$ cat src/rtl/mem_port_arbiter_pkg.sv
// Shared types for the unified memory port arbiter: FSM states, requester
// identity and the default fetch-starvation bound.
package mem_port_arbiter_pkg;

  typedef enum logic [1:0] {
    ST_IDLE = 2'd0,
    ST_REQ  = 2'd1,
    ST_WAIT = 2'd2
  } state_e;

  typedef enum logic {
    OWN_IF = 1'b0,
    OWN_D  = 1'b1
  } owner_e;

  localparam int STARVE_MAX_DEF = 4;

endpackage

$ cat src/rtl/mem_port_arbiter.sv
// Shares one memory port between instruction fetch and load/store, with a
// single outstanding request/grant/response transaction at a time.
module mem_port_arbiter
  import mem_port_arbiter_pkg::*;
#(
  parameter int ADDR_W     = 32,
  parameter int DATA_W     = 32,
  parameter int STARVE_MAX = STARVE_MAX_DEF
) (
  input  logic              clk,
  input  logic              reset,
  input  logic              if_req,
  input  logic [ADDR_W-1:0] if_addr,
  input  logic              if_flush,
  output logic [DATA_W-1:0] if_rdata,
  output logic              if_ready,
  input  logic              d_req,
  input  logic              d_we,
  input  logic [ADDR_W-1:0] d_addr,
  input  logic [DATA_W-1:0] d_wdata,
  output logic [DATA_W-1:0] d_rdata,
  output logic              d_ready,
  output logic              mem_req,
  output logic              mem_we,
  output logic [ADDR_W-1:0] mem_addr,
  output logic [DATA_W-1:0] mem_wdata,
  input  logic              mem_gnt,
  input  logic              mem_rvalid,
  input  logic [DATA_W-1:0] mem_rdata,
  output logic              busy
);

  localparam int CNT_W = $clog2(STARVE_MAX + 1);
  localparam logic [CNT_W-1:0] STARVE_LIM = CNT_W'(STARVE_MAX);

  state_e              state_q;
  owner_e              owner_q;
  logic                kill_q;
  logic [CNT_W-1:0]    starve_q;
  logic [CNT_W-1:0]    starve_d;
  logic [ADDR_W-1:0]   addr_q;
  logic [DATA_W-1:0]   wdata_q;
  logic                we_q;
  logic                mem_req_q;
  logic                busy_q;
  logic                grant_data;
  logic                grant_if;

  // Arbitration pick: data wins unless the waiting fetch has been starved too long.
  always_comb begin
    grant_data = 1'b0;
    grant_if   = 1'b0;
    starve_d   = starve_q;
    if (state_q == ST_IDLE) begin
      grant_data = d_req && (!if_req || (starve_q < STARVE_LIM));
      grant_if   = !grant_data && if_req;
    end else begin
      grant_data = 1'b0;
      grant_if   = 1'b0;
    end
    if (!if_req || grant_if) begin
      starve_d = '0;
    end else if (grant_data && (starve_q < STARVE_LIM)) begin
      starve_d = starve_q + CNT_W'(1);
    end else begin
      starve_d = starve_q;
    end
  end

  // Transaction sequencer: latch request, hold it until granted, await response.
  always_ff @(posedge clk) begin
    if (reset) begin
      state_q   <= ST_IDLE;
      owner_q   <= OWN_IF;
      kill_q    <= 1'b0;
      starve_q  <= '0;
      addr_q    <= '0;
      wdata_q   <= '0;
      we_q      <= 1'b0;
      mem_req_q <= 1'b0;
      busy_q    <= 1'b0;
    end else begin
      starve_q <= starve_d;
      case (state_q)
        ST_IDLE: begin
          kill_q <= 1'b0;
          if (grant_data) begin
            owner_q   <= OWN_D;
            addr_q    <= d_addr;
            we_q      <= d_we;
            wdata_q   <= d_wdata;
            mem_req_q <= 1'b1;
            busy_q    <= 1'b1;
            state_q   <= ST_REQ;
          end else if (grant_if) begin
            owner_q   <= OWN_IF;
            addr_q    <= if_addr;
            we_q      <= 1'b0;
            wdata_q   <= '0;
            mem_req_q <= 1'b1;
            busy_q    <= 1'b1;
            state_q   <= ST_REQ;
          end else begin
            state_q <= ST_IDLE;
          end
        end
        ST_REQ: begin
          if (owner_q == OWN_IF && if_flush) begin
            kill_q <= 1'b1;
          end
          if (mem_gnt) begin
            mem_req_q <= 1'b0;
            state_q   <= ST_WAIT;
          end else begin
            state_q <= ST_REQ;
          end
        end
        ST_WAIT: begin
          if (mem_rvalid) begin
            kill_q  <= 1'b0;
            busy_q  <= 1'b0;
            state_q <= ST_IDLE;
          end else if (owner_q == OWN_IF && if_flush) begin
            kill_q <= 1'b1;
          end else begin
            state_q <= ST_WAIT;
          end
        end
        default: begin
          kill_q    <= 1'b0;
          mem_req_q <= 1'b0;
          busy_q    <= 1'b0;
          state_q   <= ST_IDLE;
        end
      endcase
    end
  end

  // Completion pulses follow the response in the same cycle; a killed fetch is dropped.
  always_comb begin
    d_ready  = (state_q == ST_WAIT) && mem_rvalid && (owner_q == OWN_D);
    if_ready = (state_q == ST_WAIT) && mem_rvalid && (owner_q == OWN_IF)
               && !kill_q && !if_flush;
  end

  assign if_rdata  = mem_rdata;
  assign d_rdata   = mem_rdata;
  assign mem_req   = mem_req_q;
  assign mem_we    = we_q;
  assign mem_addr  = addr_q;
  assign mem_wdata = wdata_q;
  assign busy      = busy_q;

endmodule

$ cat config.mk
export PLATFORM = ihp-sg13g2
export DESIGN_NAME = mem_port_arbiter
export DESIGN_NICKNAME = d
export VERILOG_FILES = /design/src/rtl/mem_port_arbiter_pkg.sv /design/src/rtl/mem_port_arbiter.sv
export SDC_FILE = /design/constraint.sdc
export NUM_CORES = 1
export LEC_CHECK = 0
export ABC_CLOCK_PERIOD_IN_PS = 1370
export BUFFER_PORTS_ARGS = -buffer_cell sg13g2_buf_4
export CORE_MARGIN = 18
export CORE_UTILIZATION = 45
export DETAILED_ROUTE_END_ITERATION = 16
export PLACE_DENSITY = 0.85
export SYNTH_ARGS = -nofsm -noshare
export SYNTH_HDL_FRONTEND = slang
export SYNTH_SLANG_ARGS = --single-unit
$ cat constraint.sdc
create_clock -name clk -period 1.37 [get_ports clk]
set_input_delay 0.2055 -clock clk [delete_from_list [all_inputs] [get_ports clk]]
set_output_delay 0.2055 -clock clk [all_outputs]
set_load 0.05 [all_outputs]
==> out/results.ini, run 1 <==
[grt]
grt_usage = 0.0989
grt_pass1_wl_um = 31800
grt_max_degree = 17
grt_pass1_vias = 4494
antenna_found_initial = 0
gr-total-overflow = 0

[logic_synthesis]
yosys.cell_types.count = 29
syn_area_per_cell_sq_um = 16.6
synth_area_leader_cell = dfrbpq_1
ys_ff_latch = 74
synth_top_area_frac = 0.460
synth_common_cells = buf_1, dfrbpq_1, a21oi_1
synth_warnings = 1
netlist_instances = 474
ys_seq_area_frac = 0.460
yosysMostFrequentCell = buf_1
mappedNetlistArea_sq_um = 7880
ys.flop_type = dfrbpq_1
synth.area.top_cells = dfrbpq_1, buf_1, a21oi_1, nor4_1, nor4_2

[routing]
drtIter0Drc = 308
drtPass1Iterations = 5
ant_nets = 0
wl_per_cell_um = 29.0
vias = 4370
vias_per_cell = 6.11
route.detailed.drc = 0
routed_wirelength_um = 20700

[timing]
hold_violations = 0
tightest_slew_ns = 0.222
setup-tns-final_ns = 0
rsz0062_at_grt = false
drv_fanout = 1
post-route-min-period_ns = 1.27
drv_slew = 0
finClkSkew_ns = 0.00274
setup_slack_ns = 0.103
hold_ws_ns = 0.0582
period_share = 0.925
slew_headroom = 0.912
setup_viol = 0
max_freq_ghz = 0.789

[pwr]
power_density_nw_per_um2 = 536
p_switching_mw = 1.33
seqPwrFrac = 0.550
sw_frac_of_total = 0.228
pwr-share-clk = 0.251
fin_total_pwr_mw = 5.84
p_comb_frac = 0.199
p_leak_nw = 465
p_int_mw = 4.51
peakVddDrop_uv = 5990

[placement]
place_congestion = 0.595
hpwl_um = 17300
dp_slack_ns = 0.202
port_buffers = 172

[floorplan]
io-pin-count = 269
tap_cells = 0
fp.coreArea_sq_um = 17000
initial_core_util = 0.464
fp.dieArea_sq_um = 28300
rows = 34
die_w_um = 168
die_h_um = 168

[final_layout]
drive_above_1_share = 0.331
regArea_sq_um = 3630
syn_to_final_growth_pct = 38.2
fin_nets = 847
multiInputGateArea_sq_um = 2970
diodes = 0
fill_cells = 855
fin_util = 0.642

[clock_network]
clock-root-buffer = buf_4
cts_buffer_depth = 2
post-cts-setup-buffers = 0
clkTransAtPathRegs_ns = 0.03
cts_buffers = 17
cts_sinks = 74
htreeDepth = 4
hold_buffers = 0
cts_tree = built
clock_latency_ns = 0.33

[run_status]
outcome = finished with violations
violations = fanout limit

[critical_path]
rr_worst_depth = 6
cp_data_required_time_ns = 1.16
r2r-start = state_q[1]
crit_type = flip-flop to output pin
critPathCaptureType = output pin
crit_path_max_fanout = 7
reg2reg_to = mem_addr[7]
arrival_ns = 1.06
reg2reg_slack_ns = 0.23
start_kind = flip-flop

[worst_hold_path]
hold_depth = 2
hp-class = input port to flip-flop
whs_endpoint = mem_wdata[24]
min_from = reset

[run]
cap_violations = 0

power by group through the flow:
| stage | Combinational (mW) | Sequential (mW) | Clock [mW] |
|---|---|---|---|
| after floorplan | 0.671 | 3.48 | 0 |
| after global placement | 1.13 | 3.24 | 0 |
| after detailed placement | 1.15 | 3.24 | 0 |
| after CTS | 1.16 | 3.21 | 1.50 |
| after global routing | 1.24 | 3.23 | 1.60 |
| final | 1.16 | 3.22 | 1.46 |
worst max-delay path by stage:
stage                     startpoint           to  slack (ns)  cells after the start
after floorplan           state_q[1]     if_ready        0.08                      3
after global placement    state_q[1]  mem_addr[7]        0.27                      6
after detailed placement  state_q[1]  mem_addr[7]        0.20                      6
after CTS                 state_q[0]     if_ready        0.04                      5
after global routing      state_q[0]     if_ready        0.03                      5
final                     state_q[0]     if_ready        0.10                      5
through the flow:
stage | instance area (sq um) | std cells
after global routing | 10900 | 715
after detailed placement | 10500 | 692
after CTS | 10900 | 715
after global placement | 10500 | 692
final | 10900 | 715
after floorplan | 8410 | 547
cell type report:
class | instances | share of cell area
clock buffers | 17 | 0.0360
clock inverters | 6 | 0.00300
inverters | 11 | 0.00566
multi-input cells | 268 | 0.273
flip-flops and latches | 74 | 0.333
tie cells | 74 | 0.0493
repair buffers | 265 | 0.300
kinds of logic (layout without fill, tap and decap cells):
group | after synthesis | after routing | synth area share
other cells | 1 | 74 | 0.000921
flops | 74 | 74 | 0.460
simple gates | 143 | 143 | 0.221
buf+inv | 131 | 299 | 0.163
compound gates | 125 | 125 | 0.154
flip-flops by register name, summed over array words and instances (netlist names):
| register | cells |
|---|---|
| mem_we | 1 |
| mem_req | 1 |
| mem_addr | 32 |
| busy | 1 |
| state_q | 2 |
| starve_q | 3 |
| mem_wdata | 32 |
| kill_q | 1 |
| owner_q | 1 |
critical path, stage by stage (launching register included):
cell      delay [ns]
dfrbpq_1        0.19
buf_2           0.11
nor2b_2         0.08
nand2_1         0.09
nor4_2          0.10
buf_4           0.16
metal layers:
metal / track usage / vias to the layer above / wire length [um] / part of all wire
Metal2: 0.242 / 2030 / 10100 / 0.49
Metal4: 0.00370 / 2 / 887 / 0.043
Metal5: 0 / - / 3 / 0.00014
Metal3: 0.160 / 171 / 9770 / 0.47
Metal1: - / 2167 / - / -
cell usage in the layout, fill, tap and decap left out, drive strengths merged:
master and n:
a221oi 15, a21oi 65, inv 17, nor2 2, and2 8, tiehi 74
nor2b 3, o21ai 44, nand2 8, nand2b 4, nor3 1, nand3 1
buf 282, a22oi 1, nand4 35, nand3b 2, nor4 76, dfrbpq 74
and3 1, or2 2
what timing repair did:
action | 4_1_cts | 5_1_grt
pin swaps | 0 | 0
endpoints found under the hold margin | 0 | 0
resized for setup | 1 | 3
endpoints found under the setup margin | 1 | 1
cloned | 0 | 0
(Power assumes the default switching activity.)
==> run 2, diff against run 1 <==
--- a/config.mk
+++ b/config.mk
@@ -5,7 +5,7 @@
 export SDC_FILE = /design/constraint.sdc
 export NUM_CORES = 1
 export LEC_CHECK = 0
-export ABC_CLOCK_PERIOD_IN_PS = 1370
+export ABC_CLOCK_PERIOD_IN_PS = 1400
 export BUFFER_PORTS_ARGS = -buffer_cell sg13g2_buf_4
 export CORE_MARGIN = 18
 export CORE_UTILIZATION = 45
==> constraint.sdc (replaced) <==
create_clock -name clk -period 1.4 [get_ports clk]
set_input_delay 0.21 -clock clk [delete_from_list [all_inputs] [get_ports clk]]
set_output_delay 0.21 -clock clk [all_outputs]
set_load 0.05 [all_outputs]
==> run 2 against run 1 <==
Against the previous run: the run still ends with fanout limit unresolved; flip-flop and latch count unchanged; critical endpoint unchanged; non-clock buffer count did not move; via count decreased by 1.2%; sequential power shrank 2%; final cell count stayed put; combinational power about the same; core utilization about the same.
==> out/results.ini, run 2 (synthesized netlist as in run 1, its figures left out) <==
[run_status]
outcome = finished with violations
violations = fanout limit

[critical_path]
crit_path_max_fanout = 7  ; unchanged
crit_type = flip-flop to output pin
slowest_delay_ns = 0.19  ; about the same
crit_slowest_cell = dfrbpq_1
start_kind = flip-flop
critPathCaptureType = output pin
arrival_ns = 1.08  ; +0.02 ns
crit_buf_inv = 2  ; unchanged
cp_data_required_time_ns = 1.19  ; +0.03 ns
path_cells = buf_1 -> nor2b_2 -> nand2_1 -> nor4_2 -> buf_4
cpLargestDelayFamily = buffers and inverters

[pwr]
p_switching_mw = 1.33  ; about the same
p_leak_nw = 463  ; -0.58%
seqPwrFrac = 0.547  ; -0.003
pwr-share-clk = 0.253  ; +0.002
peakVddDrop_uv = 8580  ; +43%
sw_frac_of_total = 0.232  ; +0.00373
p_int_mw = 4.42  ; -2.0%
fin_total_pwr_mw = 5.75  ; -1.5%
power_density_nw_per_um2 = 528  ; -1.5%
p_comb_frac = 0.200  ; about the same

[routing]
drtIter0Drc = 290  ; -5.8%
route.detailed.drc = 0  ; unchanged
routed_wirelength_um = 21200  ; +2.1%
ant_nets = 0  ; unchanged
wl_per_cell_um = 29.6  ; +2.1%
drtPass1Iterations = 4  ; -1
vias = 4316  ; -1.2%
vias_per_cell = 6.04  ; -1.2%

[timing]
post-route-min-period_ns = 1.29
hold_violations = 0  ; unchanged
slew_headroom = 0.915  ; +0.00343
tightest_slew_ns = 0.213  ; -0.00861 ns
setup_viol = 0  ; unchanged
drv_fanout = 1  ; unchanged
period_share = 0.923
drv_slew = 0  ; unchanged
finClkSkew_ns = 0.00624  ; +0.00350 ns
rsz0062_at_grt = false
setup-tns-final_ns = 0  ; unchanged
max_freq_ghz = 0.774

[floorplan]
rows = 34  ; unchanged
io-pin-count = 269  ; unchanged
fp.dieArea_sq_um = 28300  ; unchanged
die_h_um = 168  ; unchanged
die_w_um = 168  ; unchanged
fp.coreArea_sq_um = 17000  ; unchanged
initial_core_util = 0.464  ; unchanged
tap_cells = 0  ; unchanged

[final_layout]
drive_above_1_share = 0.329  ; -0.00280
final_cell_mix = buf_4, buf_1, tiehi, dfrbpq_1, a21oi_1
diodes = 0  ; unchanged
syn_to_final_growth_pct = 38.3  ; about the same
fin_nets = 847  ; unchanged
final_common_cell = buf_4
fill_cells = 847  ; -0.94%

[worst_hold_path]
hp-class = input port to flip-flop

[clock_network]
cts_buffer_depth = 2  ; unchanged
post-cts-setup-buffers = 0  ; unchanged
cts_tree = built
htreeDepth = 4  ; unchanged
clock_latency_ns = 0.34  ; about the same
clock-root-buffer = buf_4
cts_sinks = 74  ; unchanged
hold_buffers = 0  ; unchanged
cts_buffers = 17  ; unchanged
clkTransAtPathRegs_ns = 0.03  ; about the same

[grt]
grt_pass1_vias = 4551  ; +1.3%
grt_pass1_wl_um = 32200  ; +1.2%
grt_max_degree = 17  ; unchanged
antenna_found_initial = 0  ; unchanged
grt_usage = 0.102  ; +0.00259
gr-total-overflow = 0  ; unchanged

[placement]
port_buffers = 172  ; unchanged
place_congestion = 0.586  ; -1.5%
hpwl_um = 17500  ; +0.91%

[run]
cap_violations = 0  ; unchanged

run 2: power groups by stage:
stage | clock (mW) | combinational, mW | sequential, mW
after floorplan | 0 | 0.657 | 3.41
after global placement | 0 | 1.11 | 3.17
after detailed placement | 0 | 1.14 | 3.17
after CTS | 1.49 | 1.14 | 3.15
after global routing | 1.57 | 1.23 | 3.16
final | 1.46 | 1.15 | 3.15
run 2: layer usage:
layer,wire (um),global-route usage,vias to the layer above,share of wire
Metal5,11,0,-,0.00052
Metal4,767,0.00548,2,0.036
Metal3,9740,0.159,128,0.46
Metal2,10700,0.253,2014,0.50
Metal1,-,-,2172,-
run 2: cell type report:
type,instances,area [sq um],share of cell area
timing repair buffer,265,3270,0.300
tie,74,537,0.0493
clock buffer,17,392,0.0360
clock inverter,6,32.7,0.00300
multi-input combinational,268,2970,0.273
inverter,11,61.7,0.00566
sequential,74,3630,0.333
run 2: final timing paths:
kind	from	depth (start not counted)	slack, ns	end
max	state_q[0]	5	0.11	if_ready
min	reset	2	0.03	mem_wdata[25]
max reg2reg	state_q[1]	7	0.19	mem_addr[14]
min reg2reg	mem_addr[9]	2	0.30	mem_addr[9]
run 2: worst register-to-register path, stage by stage, from the launching register on:
cell and delay [ns]:
dfrbpq_2 0.22, or2_1 0.19, buf_8 0.14, buf_8 0.07, buf_1 0.16, buf_1 0.13
nor4_2 0.05, nor4_1 0.11
run 2: repair_timing:
item / CTS / global route
endpoints found under the hold margin: 0 / 0
resized for setup: 0 / 3
setup endpoints to repair: 0 / 1
run 2: metrics by stage:
step / instance area, sq um / cells / utilization / hold WS (ns) / setup slack, ns
after floorplan: 8410 / 547 / - / 0.282 / 0.105
after global placement: 10400 / 690 / 0.615 / 0.290 / 0.298
after detailed placement: 10500 / 692 / 0.616 / 0.294 / 0.169
after CTS: 10900 / 715 / 0.641 / 0.0276 / 0.0115
after global routing: 10900 / 715 / 0.642 / 0.0116 / 0.00530
final: 10900 / 715 / 0.642 / 0.0343 / 0.108
